### src/rtl/img_row_streamer.sv
// rtl/img_row_streamer.sv - streams a grayscale frame row-wise from image memory to the line buffer
module img_row_streamer #(
    parameter int IMG_COLS = 540,
    parameter int IMG_ROWS = 960,
    parameter int ADDR_W   = 20,
    parameter int COL_W    = 10,
    parameter int ROW_W    = 10
) (
    input  logic              clk,
    input  logic              rst,
    input  logic              start_i,
    input  logic              abort_i,
    input  logic [ADDR_W-1:0] base_addr_i,
    input  logic              row_ack_i,
    output logic              mem_rd_en_o,
    output logic [ADDR_W-1:0] mem_addr_o,
    input  logic [7:0]        mem_rdata_i,
    output logic [7:0]        data_o,
    output logic              data_en_o,
    output logic              busy_o,
    output logic              done_o,
    output logic [ROW_W-1:0]  cnt_row_o
);

    typedef enum logic [2:0] {
        S_IDLE,
        S_PRIME,
        S_WAIT_ACK,
        S_ROW,
        S_FLUSH
    } state_t;

    localparam logic [COL_W-1:0] LAST_COL   = COL_W'(IMG_COLS - 1);
    localparam logic [ROW_W-1:0] FRAME_ROWS = ROW_W'(IMG_ROWS);
    localparam logic [ROW_W-1:0] PRIME_ROWS = ROW_W'(3);

    state_t            state;
    logic [ADDR_W-1:0] addr;
    logic [COL_W-1:0]  col;
    logic [ROW_W-1:0]  row;
    logic              ack_pend;
    logic              rd_v;

    logic [ROW_W-1:0]  row_next;
    logic              ack_any;

    // Row count after the row currently being issued completes, and any release request seen
    always_comb begin
        row_next = row + ROW_W'(1);
        ack_any  = ack_pend | row_ack_i;
    end

    // Frame sequencer, read issue, 2-stage read pipeline and all registered outputs
    always_ff @(posedge clk or posedge rst) begin
        if (rst) begin
            state       <= S_IDLE;
            addr        <= '0;
            col         <= '0;
            row         <= '0;
            ack_pend    <= 1'b0;
            rd_v        <= 1'b0;
            mem_rd_en_o <= 1'b0;
            mem_addr_o  <= '0;
            data_o      <= '0;
            data_en_o   <= 1'b0;
            busy_o      <= 1'b0;
            done_o      <= 1'b0;
            cnt_row_o   <= '0;
        end else begin
            done_o      <= 1'b0;
            mem_rd_en_o <= 1'b0;
            rd_v        <= mem_rd_en_o;
            data_en_o   <= rd_v;
            if (rd_v) begin
                data_o <= mem_rdata_i;
            end

            if (state != S_IDLE && abort_i) begin
                // Drop everything in flight so no pre-abort pixel reaches the line buffer
                state     <= S_IDLE;
                busy_o    <= 1'b0;
                rd_v      <= 1'b0;
                data_en_o <= 1'b0;
                ack_pend  <= 1'b0;
            end else begin
                case (state)
                    S_IDLE: begin
                        if (start_i && !abort_i) begin
                            addr      <= base_addr_i;
                            col       <= '0;
                            row       <= '0;
                            cnt_row_o <= '0;
                            ack_pend  <= 1'b0;
                            busy_o    <= 1'b1;
                            state     <= S_PRIME;
                        end
                    end

                    S_PRIME, S_ROW: begin
                        mem_rd_en_o <= 1'b1;
                        mem_addr_o  <= addr;
                        addr        <= addr + ADDR_W'(1);
                        if (row_ack_i) begin
                            ack_pend <= 1'b1;
                        end
                        if (col == LAST_COL) begin
                            col       <= '0;
                            row       <= row_next;
                            cnt_row_o <= row_next;
                            if (row_next == FRAME_ROWS) begin
                                ack_pend <= 1'b0;
                                state    <= S_FLUSH;
                            end else if (state == S_ROW || row_next == PRIME_ROWS) begin
                                // A release already seen lets the next row follow without a gap
                                ack_pend <= 1'b0;
                                state    <= ack_any ? S_ROW : S_WAIT_ACK;
                            end
                        end else begin
                            col <= col + COL_W'(1);
                        end
                    end

                    S_WAIT_ACK: begin
                        if (ack_any) begin
                            ack_pend <= 1'b0;
                            state    <= S_ROW;
                        end
                    end

                    S_FLUSH: begin
                        if (!mem_rd_en_o && !rd_v) begin
                            done_o <= 1'b1;
                            busy_o <= 1'b0;
                            state  <= S_IDLE;
                        end
                    end

                    default: state <= S_IDLE;
                endcase
            end
        end
    end

endmodule

### config.mk
export PLATFORM = ihp-sg13g2
export DESIGN_NAME = img_row_streamer
export DESIGN_NICKNAME = d
export VERILOG_FILES = /design/src/rtl/img_row_streamer.sv
export SDC_FILE = /design/constraint.sdc
export NUM_CORES = 1
export LEC_CHECK = 0
export ABC_AREA = 1
export BUFFER_PORTS_ARGS = -buffer_cell sg13g2_buf_1
export CORE_UTILIZATION = 40
export CTS_CLUSTER_SIZE = 6
export DETAILED_ROUTE_END_ITERATION = 10
export PLACE_DENSITY_LB_ADDON = 0.08
export SLEW_MARGIN = 10
export SYNTH_ARGS = -nofsm -noshare
export SYNTH_HDL_FRONTEND = slang
export SYNTH_SLANG_ARGS = --single-unit
### constraint.sdc
create_clock -name clk -period 3.59 [get_ports clk]
set_clock_uncertainty 0.15 [all_clocks]
set_input_delay 0 -clock clk [delete_from_list [all_inputs] [get_ports clk]]
set_output_delay 0 -clock clk [all_outputs]
set_load 0.005 [all_outputs]
Word-level counts from Yosys, hierarchy flattened
Cells that the tools add are included.
Widths: inputs -> output; s select.

word-level totals
  register bits after elaboration = 77
  bits of input ports = 33
  word-level logic and storage cells = 85

cells by class
  $add $sub $neg = 3
  equality and inequality tests = 14
  mux-type cells = 35
  bitwise operators = 2
  reductions and logical operators = 19

operators with widths
  kind                   count
  $pmux 10 s2            2
  $pmux 20 s2            1
  $mux 10                3
  $mux 3                 7
  $add 10x1->10 const B  2
  $add 20x1->20 const B  1
  $eq 10x10->1 const B   2
  $mux 20                1
  $mux 1                 18
  $ne 3x3->1 const B     4
  $pmux 3 s4             1
  $eq 10x2->1 const B    1
  $reduce_and 3->1       3
  $eq 3x2->1 const B     2
  $reduce_bool 3->1      2
  $reduce_and 5->1       1
  $ne 2x2->1 const B     2
  $ne 4x4->1 const B     1
  $reduce_and 4->1       1
  $reduce_bool 4->1      1
  $eq 3x1->1 const B     1
  $eq 3x3->1 const B     1
  $logic_and 1x1->1      3
  $logic_not 1->1        3
  other kinds (9)        9

Depth between registers and ports, before layout
Gate-level depths: netlist (run 1).

  depth after elaboration = 8
  mapped depth = 16

Worst setup path before layout (run 1)
OpenSTA, ideal clock, no wires.

  kind = register to register
  start = reg addr[0]
  end = reg addr[19]
  arrival = 1.634 ns
  data required time = 3.321 ns
  setup slack = 1.687 ns
  cell stages (with the launch flop) = 14
  buffers on the path = 0
  clock period less this slack = 1.903 ns
  cells stage by stage = dfrbpq_1 -> nand2_2 -> nor3_2 -> nand4_1 -> nor3_2 -> nand4_1 -> nor3_2 -> nand3_1 -> nor3_2 -> nand2_2 -> nand2_2 -> nand3_1 -> nand2_1 -> nand2_1

between the ends
  word-level cells in the longest chain between the ends = 2

ends and longest elaborated chain
  element                 RTL line  RTL
  from (decl)             38        logic [ADDR_W-1:0] addr;
  from (signal assigned)  89        addr <= base_addr_i;
  from (signal assigned)  102       addr <= addr + ADDR_W'(1);
  $add 20x1->20           102
  $pmux 20 s2             86        case (state)

No other way between the ends.
A chain may end at the register's enable or synchronous reset.

Final worst setup path (run 1)
Same ends and word-level chain as after synthesis.

==> results of run 1 <==
==> timing repair <==
action | 4_1_cts | 5_1_grt
endpoints found under the hold margin | 42 | 0
hold buffers | 34 | 0
setup buffers | 0 | 0
==> cells by family after synthesis <==
logic type,Yosys count
flip-flops,77
multiplexers,17
AO/OA/AOI/OAI,71
buffers and inverters,65
XOR/XNOR,6
AND/OR/NAND/NOR,155
==> flip-flops by register name, summed over array words and instances, names as in the netlist <==
signal,flops
data_o,8
state,3
addr,20
rd_v,1
done_o,1
col,10
busy_o,1
mem_addr_o,20
data_en_o,1
row,10
mem_rd_en_o,1
ack_pend,1
==> final cells by class <==
cell class                      instances  area (um^2)
Clock buffer                           17          392
Clock inverter                          3         16.3
Fill cell                             899         7770
Inverter                               54          301
Multi-Input combinational cell        249         2380
Sequential cell                        77         3770
Timing Repair Buffer                  135         1290
==> metal layers <==
layer | part of all wire (%) | track usage, % | vias to the layer above
Metal5 | 0 | 0 | -
Metal3 | 48 | 11.3 | 26
Metal1 | - | - | 1652
Metal4 | 0.69 | 0 | 0
Metal2 | 51 | 15.2 | 1377
==> worst max-delay path, stage by stage (launching register included) <==
cell and delay (ns):
dfrbpq_1 0.21, nand2_2 0.09, nor3_2 0.12, nand4_1 0.27
nor3_2 0.18, nand4_1 0.28, nor3_2 0.16, nand3_1 0.22
nor3_2 0.16, nand2_2 0.08, nand2_2 0.04, nand3_1 0.06
nand2_1 0.05, nand2_1 0.04, dlygate4sd3_1 0.37
==> report_power, final <==
part | internal (mW) | switching (mW)
Combinational | 0.339 | 0.441
Sequential | 1.62 | 0.130
Clock | 0.338 | 0.222
==> worst max path at each step <==
stage | to | start | slack (ns)
2_1_floorplan | addr[19]$_DFFE_PP0P_ | addr[0]$_DFFE_PP0P_ | 1.69
3_3_place_gp | addr[19]$_DFFE_PP0P_ | addr[0]$_DFFE_PP0P_ | 1.44
3_5_place_dp | addr[19]$_DFFE_PP0P_ | addr[0]$_DFFE_PP0P_ | 1.36
4_1_cts | addr[19]$_DFFE_PP0P_ | addr[0]$_DFFE_PP0P_ | 0.98
5_1_grt | addr[19]$_DFFE_PP0P_ | addr[0]$_DFFE_PP0P_ | 0.70
6_report | addr[19]$_DFFE_PP0P_ | addr[0]$_DFFE_PP0P_ | 0.99
==> cells in the mapped netlist <==
library cell,instances
mux2_1,16
o21ai_1,28
and2_1,2
nand2_1,44
inv_4,1
buf_4,2
inv_1,52
inv_2,1
nand2b_1,10
a21oi_1,20
a22oi_1,19
nor4_1,3
dfrbpq_1,77
buf_1,8
nand3_1,21
xnor2_1,6
mux2_2,1
nor3_1,12
nand4_1,5
nor2_1,48
a21o_1,4
nor2b_1,2
nand3b_1,1
nor3_2,4
nand2_2,3
buf_8,1
==> summary.md, run 1 <==
| Metric | Value |
|---|---|
| Outcome | finished, violations left |
| Failing checks | fanout limit |
| Io pins | 75 |
| Clock Path Buffers | 2 |
| Final setup viols | 0 |
| Clk sinks | 77 |
| Cell Pwr Density | 379 nW/um^2 |
| Max Slew Vio Count | 0 |
| Worst slew margin | 86.2% |
| XOR/XNOR share of the synthesized area | 1.33% |
| Vias in the first global route | 3323 |
| Final worst setup slack | 0.994 ns |
| Max-fanout violation count | 1 |
| DIE AREA | 26600 um^2 |
| Hold worst-path end | data_o[1]$_DFFE_PP0P_ |
| Tcrit/Tclk final | 72.3% |
| Core ar. | 15900 um^2 |
| First-pass GRT wire length | 20100 um |
| Area contributors post-synth | dfrbpq_1, nor2_1, nand2_1 |
| Worst r2r dst | addr[19]$_DFFE_PP0P_ |
| Initial DRT Pass Iterations | 4 |
| Post-Route Utilization | 51.2% |
| Total Power | 3.09 mW |
| Total GRT Usage | 6.54% |
| Vert. Die Dim | 163 um |
| Placed instance count | 481 |
| Post-route insts no fill | 535 |
| Fin area | 8150 um^2 |
| Max Cap Viol | 0 |
| Fin crit period | 2.60 ns |
| Row count | 33 |
| Vias/cell | 5.71 |
| Peak supply drop | 0.00577 V |
| CTS HTree Levels | 4 |
| Reg clk slew, reported paths | 0.03 ns |
| Num CTS Buffers | 17 |
| Drt drc | 0 |
| Area growth from synthesis to final layout | 24.2% |
| CP Max Fanout | 5 |
| IO buf count | 74 |
| Aggregate global routing overflow | 0 |
| DRT iter0 DRCs | 122 |
| Initial antenna violation count | 0 |
| Share of the synthesized area in the top cell type | 57.5% |
| Max Freq | 0.385 GHz |
| Total negative setup slack | 0 ns |
| RePlAce Congestion | 0.486 |
| Pin count of the biggest net entering global routing | 17 |
| Die Wd | 163 um |
| Crit path launch type | register |
| N_taps | 0 |
| Initial Utilization | 41.2% |
| CTS tree | built |
| Syn nets | 424 |
| Final WL | 12100 um |
| Metal3 wire len | 5820 um |
| CP endpoint kind | register |
| Fin nets | 567 |
| Via count | 3055 |
| Path type of the worst min-delay path | in -> reg |
| Crit Path Class | reg -> reg |
| RSZ-0062 raised after global routing | false |
| Commonest non-fill, non-tap cells in the layout | buf_1, dfrbpq_1, inv_1, nor2_1, nand2_1 |
| R2R setup slack | 0.99 ns |
| Mapped cell area | 6570 um^2 |
| Final hold vios | 0 |
| Part of the Yosys area used for sequential elements | 57.5% |
| ANT nets after route | 0 |
| Syn avg cell area | 16.8 um^2 |
| Hold wc startpoint | mem_rdata_i[1] |
| Area leader, netlist | dfrbpq_1 |
| Synth Instances | 391 |
| Skew-Pair Late Insertion Delay | 0.33 ns |
| Metal2 WL | 6240 um |
| Share of post-route cells with drive strength above 1 | 5.05% |
| Average wire per standard cell | 22.7 um |
| Mux cell area share after synthesis | 4.73% |
| Clock root buffer | buf_4 |
| Simple-gate area share of the yosys netlist | 19.7% |
| Cts repair resizes | 0 |
| Slew @ Worst Pin | 0.346 ns |
| Largest family of logic cells by synthesized area | simple AND/OR/NAND/NOR gates |
| # diodes | 0 |
| Seq cells post-synth | 77 |
| Synthesis Warnings | 1 |
| CP Data Required Time | 3.65 ns |
| Compound-cell area share of the yosys netlist | 10.5% |
| Hold Worst Slack | 0.0656 ns |
| Reg-to-reg startpoint | addr[0]$_DFFE_PP0P_ |
| HPWL Detailed | 9310 um |
| WL Metal4 | 84 um |
| Cell variety after synth | 26 |
| Arrival @ worst endpoint | 2.66 ns |
| Post-placement setup slack | 1.36 ns |
| Leak | 536 nW |
| Commonest non-fill, non-tap cell in the layout | buf_1 |
| Placed Area | 7190 um^2 |
| Hold Path Cell Cnt | 3 |
| R2r worst-path depth | 14 |
No activity file was read; power rests on OpenSTA's default activity.
==> inputs of run 2 (changes only) <==
--- a/config.mk
+++ b/config.mk
@@ -5,7 +5,7 @@
 export SDC_FILE = /design/constraint.sdc
 export NUM_CORES = 1
 export LEC_CHECK = 0
-export ABC_AREA = 1
+export ABC_AREA = 0
 export BUFFER_PORTS_ARGS = -buffer_cell sg13g2_buf_1
 export CORE_UTILIZATION = 40
 export CTS_CLUSTER_SIZE = 6
==> constraint.sdc (replaced) <==
create_clock -name clk -period 2.1 [get_ports clk]
set_clock_uncertainty 0.15 [all_clocks]
set_input_delay 0 -clock clk [delete_from_list [all_inputs] [get_ports clk]]
set_output_delay 0 -clock clk [all_outputs]
set_load 0.005 [all_outputs]
==> summary.md, run 2 <==
| Metric | Value |
|---|---|
| Outcome | finished, violations left |
| Failing checks | fanout limit |
| Critical path buffer and inverter count | 1 |
| Seq cells post-synth | 77 |
| Comb pwr share | 22.0% |
| Commonest non-fill, non-tap cells in the layout | buf_1, dfrbpq_1, o21ai_1, nand2_1, dlygate4sd3_1 |
| Mapped cell area | 6810 um^2 |
| Cell Pwr Density | 588 nW/um^2 |
| First-pass GRT wire length | 21800 um |
| IO buf count | 74 |
| Most frequent cell after synthesis | dfrbpq_1 |
| Path type of the worst min-delay path | in -> reg |
| Sw Pwr | 1.17 mW |
| Peak supply drop | 0.00560 V |
| RSZ-0062 raised after global routing | false |
| Most common flop cell mapped by yosys | dfrbpq_1 |
| Post-Route Utilization | 50.6% |
| Worst slew margin | 86.2% |
| Reg clk slew, reported paths | 0.03 ns |
| Synthesis Warnings | 1 |
| Compound-cell area share of the yosys netlist | 13.5% |
| Synth Instances | 386 |
| Fill cells | 955 |
| Worst path slowest cell | dlygate4sd3_1 |
| Pint | 3.80 mW |
| Syn nets | 419 |
| Clock Path Buffers | 2 |
| Area contributors post-synth | dfrbpq_1, o21ai_1, mux2_1 |
| Clock power frac | 19.2% |
| Core ar. | 16700 um^2 |
| Simple-gate area share of the yosys netlist | 19.5% |
| Row count | 34 |
| Share of the synthesized area in the top cell type | 55.4% |
| Vias/cell | 6.00 |
| Post-synth top cells | dfrbpq_1, o21ai_1, nand2_1 |
| Slew @ Worst Pin | 0.345 ns |
| Placed instance count | 480 |
| Cell variety after synth | 34 |
| Io pins | 75 |
| Drt drc | 0 |
| CP Data Required Time | 2.17 ns |
| Initial Utilization | 40.7% |
| Average wire per standard cell | 25.2 um |
| XOR/XNOR share of the synthesized area | 2.35% |
| Total GRT Usage | 7.03% |
| ANT nets after route | 0 |
| Num CTS Buffers | 17 |
| Total negative setup slack | 0 ns |
| Skew-Pair Late Insertion Delay | 0.34 ns |
| Metal3 wire len | 6200 um |
| Part of the Yosys area used for sequential elements | 55.4% |
| HPWL Detailed | 10100 um |
| Initial antenna violation count | 0 |
| Final setup viols | 0 |
| Leak | 566 nW |
| Clock root buffer | buf_4 |
| Vert. Die Dim | 165 um |
| Crit Path Class | reg -> reg |
| Setup bufs post-CTS | 0 |
| Final hold vios | 0 |
| Max Cap Viol | 0 |
| CTS tree | built |
| Top Registers | addr (20), mem_addr_o (20) |
| Final WL | 13500 um |
| Mux cell area share after synthesis | 5.89% |
| Tcrit/Tclk final | 90.6% |
| CP Max Fanout | 8 |
| DRT iter0 DRCs | 120 |
| Hold Worst Slack | 0.0503 ns |
| Switch share | 23.6% |
| DIE AREA | 27400 um^2 |
| Fin crit period | 1.90 ns |
| Share of post-route cells with drive strength above 1 | 4.48% |
| Pin count of the biggest net entering global routing | 17 |
| Metal2 WL | 7220 um |
| Max-fanout violation count | 1 |
| Area leader, netlist | dfrbpq_1 |
| Area occupied by multi-input gates | 2810 um^2 |
| Worst-path cell chain | nand4_1 -> nor2_1 -> mux2_1 -> o21ai_1 -> a21o_1 -> a21oi_1 -> dlygate4sd3_1 |
| Vias in the first global route | 3487 |
| Die Wd | 165 um |
| Largest family of logic cells by synthesized area | simple AND/OR/NAND/NOR gates |
| Arrival @ worst endpoint | 1.97 ns |
| RePlAce Congestion | 0.464 |
| Crit path launch type | register |
| Max Slew Vio Count | 0 |
| Syn avg cell area | 17.6 um^2 |
| Largest stage delay, worst path | 0.38 ns |
| CP endpoint kind | register |
| Post-route insts no fill | 536 |
| Fin nets | 568 |
| # diodes | 0 |
| WL Metal4 | 68 um |
| N_taps | 0 |
| Commonest non-fill, non-tap cell in the layout | buf_1 |
| Initial DRT Pass Iterations | 4 |
| Aggregate global routing overflow | 0 |
| Max Freq | 0.526 GHz |
| Sequential Power Share | 58.8% |
| Via count | 3216 |
| Register area | 3770 um^2 |
| Clk sinks | 77 |
| Worst path top cell family by delay | simple AND/OR/NAND/NOR gates |
| CTS HTree Levels | 4 |
| Area growth from synthesis to final layout | 24.3% |
[run 2: per-layer routing]
| layer | track usage [%] | part of all wire, % | vias to the layer above |
|---|---|---|---|
| Metal1 | - | - | 1722 |
| Metal2 | 17.1 | 54 | 1478 |
| Metal3 | 11.6 | 46 | 16 |
| Metal4 | 0 | 0.50 | 0 |
| Metal5 | 0 | 0 | - |
[run 2: power groups by stage]
stage | Combinational (mW) | Sequential (mW) | Clock, mW
finish | 1.09 | 2.93 | 0.955
global placement | 1.02 | 2.94 | 0
CTS | 1.11 | 2.93 | 0.987
detailed placement | 1.02 | 2.95 | 0
global route | 1.24 | 2.98 | 1.04
floorplan | 0.669 | 2.90 | 0
[run 2: repair_timing]
action	CTS	global route
gates resized for setup	0	0
hold buffers	36	0
hold endpoints to repair	43	0
[run 2: cell families after synthesis]
| group | after synthesis |
|---|---|
| AND/OR/NAND/NOR | 151 |
| AO/OA/AOI/OAI | 93 |
| flip-flops | 77 |
| buffers and inverters | 32 |
| multiplexers | 22 |
| XOR/XNOR | 11 |
[run 2: area by class of cell]
cell class                      count  share of cell area (%)
Timing Repair Buffer              144                    16.2
Clock buffer                       17                    4.63
Clock inverter                      3                   0.193
Sequential cell                    77                    44.6
Multi-Input combinational cell    277                    33.2
Inverter                           18                    1.18
[run 2: final timing paths]
path	slack (ns)	cells past startpoint	endpoint	from
min reg2reg	0.14	2	mem_addr_o[7]$_DFFE_PP0P_	mem_addr_o[7]$_DFFE_PP0P_
max in group asynchronous	0.96	6	addr[9]$_DFFE_PP0P_	rst
max	0.20	7	ack_pend$_DFFE_PP0P_	row[0]$_DFFE_PP0P_
min in group asynchronous	0.21	3	row[2]$_DFFE_PP0P_	rst
min	0.05	4	addr[13]$_DFFE_PP0P_	base_addr_i[13]
max reg2reg	0.20	7	ack_pend$_DFFE_PP0P_	row[0]$_DFFE_PP0P_
[run 2: tightest hold or removal path, delay by kind of cell]
family	cells	cell delay, ns
AND/OR/NAND/NOR	2	0.08
buffers and inverters	2	0.43
[run 2: per-stage QoR]
step | setup slack [ns] | total power [mW] | instance area, um^2
finish | 0.197 | 4.98 | 8460
global route | 0.0329 | 5.26 | 8460
CTS | 0.186 | 5.03 | 8460
detailed placement | 0.480 | 3.97 | 7460
global placement | 0.505 | 3.96 | 7460
floorplan | 0.404 | 3.57 | 6810
==> inputs of run 3 (changes only) <==
--- a/config.mk
+++ b/config.mk
@@ -11,6 +11,7 @@
 export CTS_CLUSTER_SIZE = 6
 export DETAILED_ROUTE_END_ITERATION = 10
 export PLACE_DENSITY_LB_ADDON = 0.08
+export REMOVE_ABC_BUFFERS = 1
 export SLEW_MARGIN = 10
 export SYNTH_ARGS = -nofsm -noshare
 export SYNTH_HDL_FRONTEND = slang
==> summary.md, run 3 (same netlist as run 2, synthesis figures left out) <==
| Metric | Value |
|---|---|
| Outcome | finished, violations left |
| Failing checks | fanout limit |
| Fill cells | 992 |
| Register area | 3770 um^2 |
| N_taps | 0 |
| Commonest non-fill, non-tap cell in the layout | buf_1 |
| Final hold vios | 0 |
| Area occupied by multi-input gates | 2820 um^2 |
| IO buf count | 74 |
| Peak supply drop | 0.00672 V |
| Initial Utilization | 40.7% |
| Clk sinks | 77 |
| Placed instance count | 480 |
| Final worst setup slack | 0.230 ns |
| CP Max Fanout | 8 |
| Total negative setup slack | 0 ns |
| Worst slew margin | 88.0% |
| Area growth from synthesis to final layout | 24.0% |
| Worst-path cell chain | nand4_1 -> nor2_2 -> mux2_1 -> o21ai_1 -> a21o_1 -> a21oi_1 -> dlygate4sd3_1 |
| Max Freq | 0.535 GHz |
| Worst path top cell family by delay | simple AND/OR/NAND/NOR gates |
| Clock root buffer | buf_4 |
| Max-fanout violation count | 1 |
| Post-Route Utilization | 50.5% |
| Post-placement setup slack | 0.501 ns |
| Final WL | 13200 um |
| WL Metal4 | 104 um |
| Via count | 3191 |
| Tcrit/Tclk final | 89.0% |
| Pin count of the biggest net entering global routing | 17 |
| CTS HTree Levels | 4 |
| Cell Pwr Density | 586 nW/um^2 |
| DIE AREA | 27400 um^2 |
| Slew @ Worst Pin | 0.300 ns |
| Total GRT Usage | 6.85% |
| Metal3 wire len | 6000 um |
| Crit path launch type | register |
| Fin nets | 566 |
| Final setup viols | 0 |
| Pint | 3.78 mW |
| Vert. Die Dim | 165 um |
| Switch share | 23.6% |
| Aggregate global routing overflow | 0 |
| Clock power frac | 19.6% |
| Max Slew Vio Count | 0 |
| Metal2 WL | 7140 um |
| Vias/cell | 5.98 |
| Largest stage delay, worst path | 0.38 ns |
| Post-route insts no fill | 534 |
| Initial antenna violation count | 0 |
| CP endpoint kind | register |
| # diodes | 0 |
| Crit Path Class | reg -> reg |
| RSZ-0062 raised after global routing | false |
| DRT iter0 DRCs | 177 |
| Sequential Power Share | 59.0% |
| Row count | 34 |
| Skew-Pair Late Insertion Delay | 0.33 ns |
| Average wire per standard cell | 24.8 um |
| Fin area | 8440 um^2 |
| Hold Worst Slack | 0.0426 ns |
| Critical path buffer and inverter count | 1 |
| Comb pwr share | 21.4% |
| Sw Pwr | 1.17 mW |
| Die Wd | 165 um |
| ANT nets after route | 0 |
| Total Power | 4.95 mW |
| Vias in the first global route | 3435 |
| Path type of the worst min-delay path | in -> reg |
| RePlAce Congestion | 0.464 |
| First-pass GRT wire length | 21300 um |
| Max Cap Viol | 0 |
| Arrival @ worst endpoint | 1.93 ns |
| Top Registers | addr (20), mem_addr_o (20) |
| Core ar. | 16700 um^2 |
| Placed Area | 7460 um^2 |
| Fin crit period | 1.87 ns |
| HPWL Detailed | 9840 um |
| Clock Path Buffers | 2 |
| Io pins | 75 |
| Reg clk slew, reported paths | 0.03 ns |
| CP Data Required Time | 2.16 ns |
| Leak | 560 nW |
| Commonest non-fill, non-tap cells in the layout | buf_1, dfrbpq_1, o21ai_1, nand2_1, dlygate4sd3_1 |
| Initial DRT Pass Iterations | 4 |
| Setup bufs post-CTS | 0 |
| Drt drc | 0 |
| Share of post-route cells with drive strength above 1 | 4.87% |
| CTS tree | built |
| Num CTS Buffers | 17 |
| Worst path slowest cell | dlygate4sd3_1 |
run 3: what timing repair did:
action,4_1_cts,5_1_grt
hold buffers,34,0
setup endpoints to repair,0,1
endpoints found under the hold margin,40,0
gates resized for setup,0,2
run 3: area by class of cell:
class / instances / share of cell area, %
clock buffer: 17 / 4.64
clock inverter: 3 / 0.193
inverter: 18 / 1.18
multi-input combinational: 277 / 33.4
sequential: 77 / 44.7
timing repair buffer: 142 / 15.9
run 3: tightest hold or removal path: stages:
cell and delay [ns]:
dlygate4sd3_1 0.35, buf_1 0.07, nand2_1 0.03, nand2_1 0.04
run 3: final timing paths:
path | from | slack, ns | cells after the start | endpoint
worst max-delay path | row[0]$_DFFE_PP0P_ | 0.23 | 7 | ack_pend$_DFFE_PP0P_
worst min-delay path | base_addr_i[14] | 0.04 | 4 | addr[14]$_DFFE_PP0P_
worst max register to register | row[0]$_DFFE_PP0P_ | 0.23 | 7 | ack_pend$_DFFE_PP0P_
worst min register to register | mem_addr_o[9]$_DFFE_PP0P_ | 0.13 | 2 | mem_addr_o[9]$_DFFE_PP0P_
max in group asynchronous | rst | 0.98 | 5 | done_o$_DFF_PP0_
min in group asynchronous | rst | 0.26 | 3 | addr[14]$_DFFE_PP0P_
run 3: power by group through the flow:
stage                     logic, mW  registers [mW]  clock network [mW]
after global placement         1.02            2.93                   0
after floorplan               0.635            2.91                   0
after CTS                      1.08            2.92               0.996
final                          1.06            2.92               0.969
after detailed placement       1.02            2.94                   0
after global routing           1.20            2.98                1.05
run 3: per-layer routing:
layer	global-route usage, %	part of all wire [%]	vias up
Metal1	-	-	1718
Metal2	17.1	54	1449
Metal3	11.0	45	24
Metal4	0	0.79	0
Metal5	0	0	-
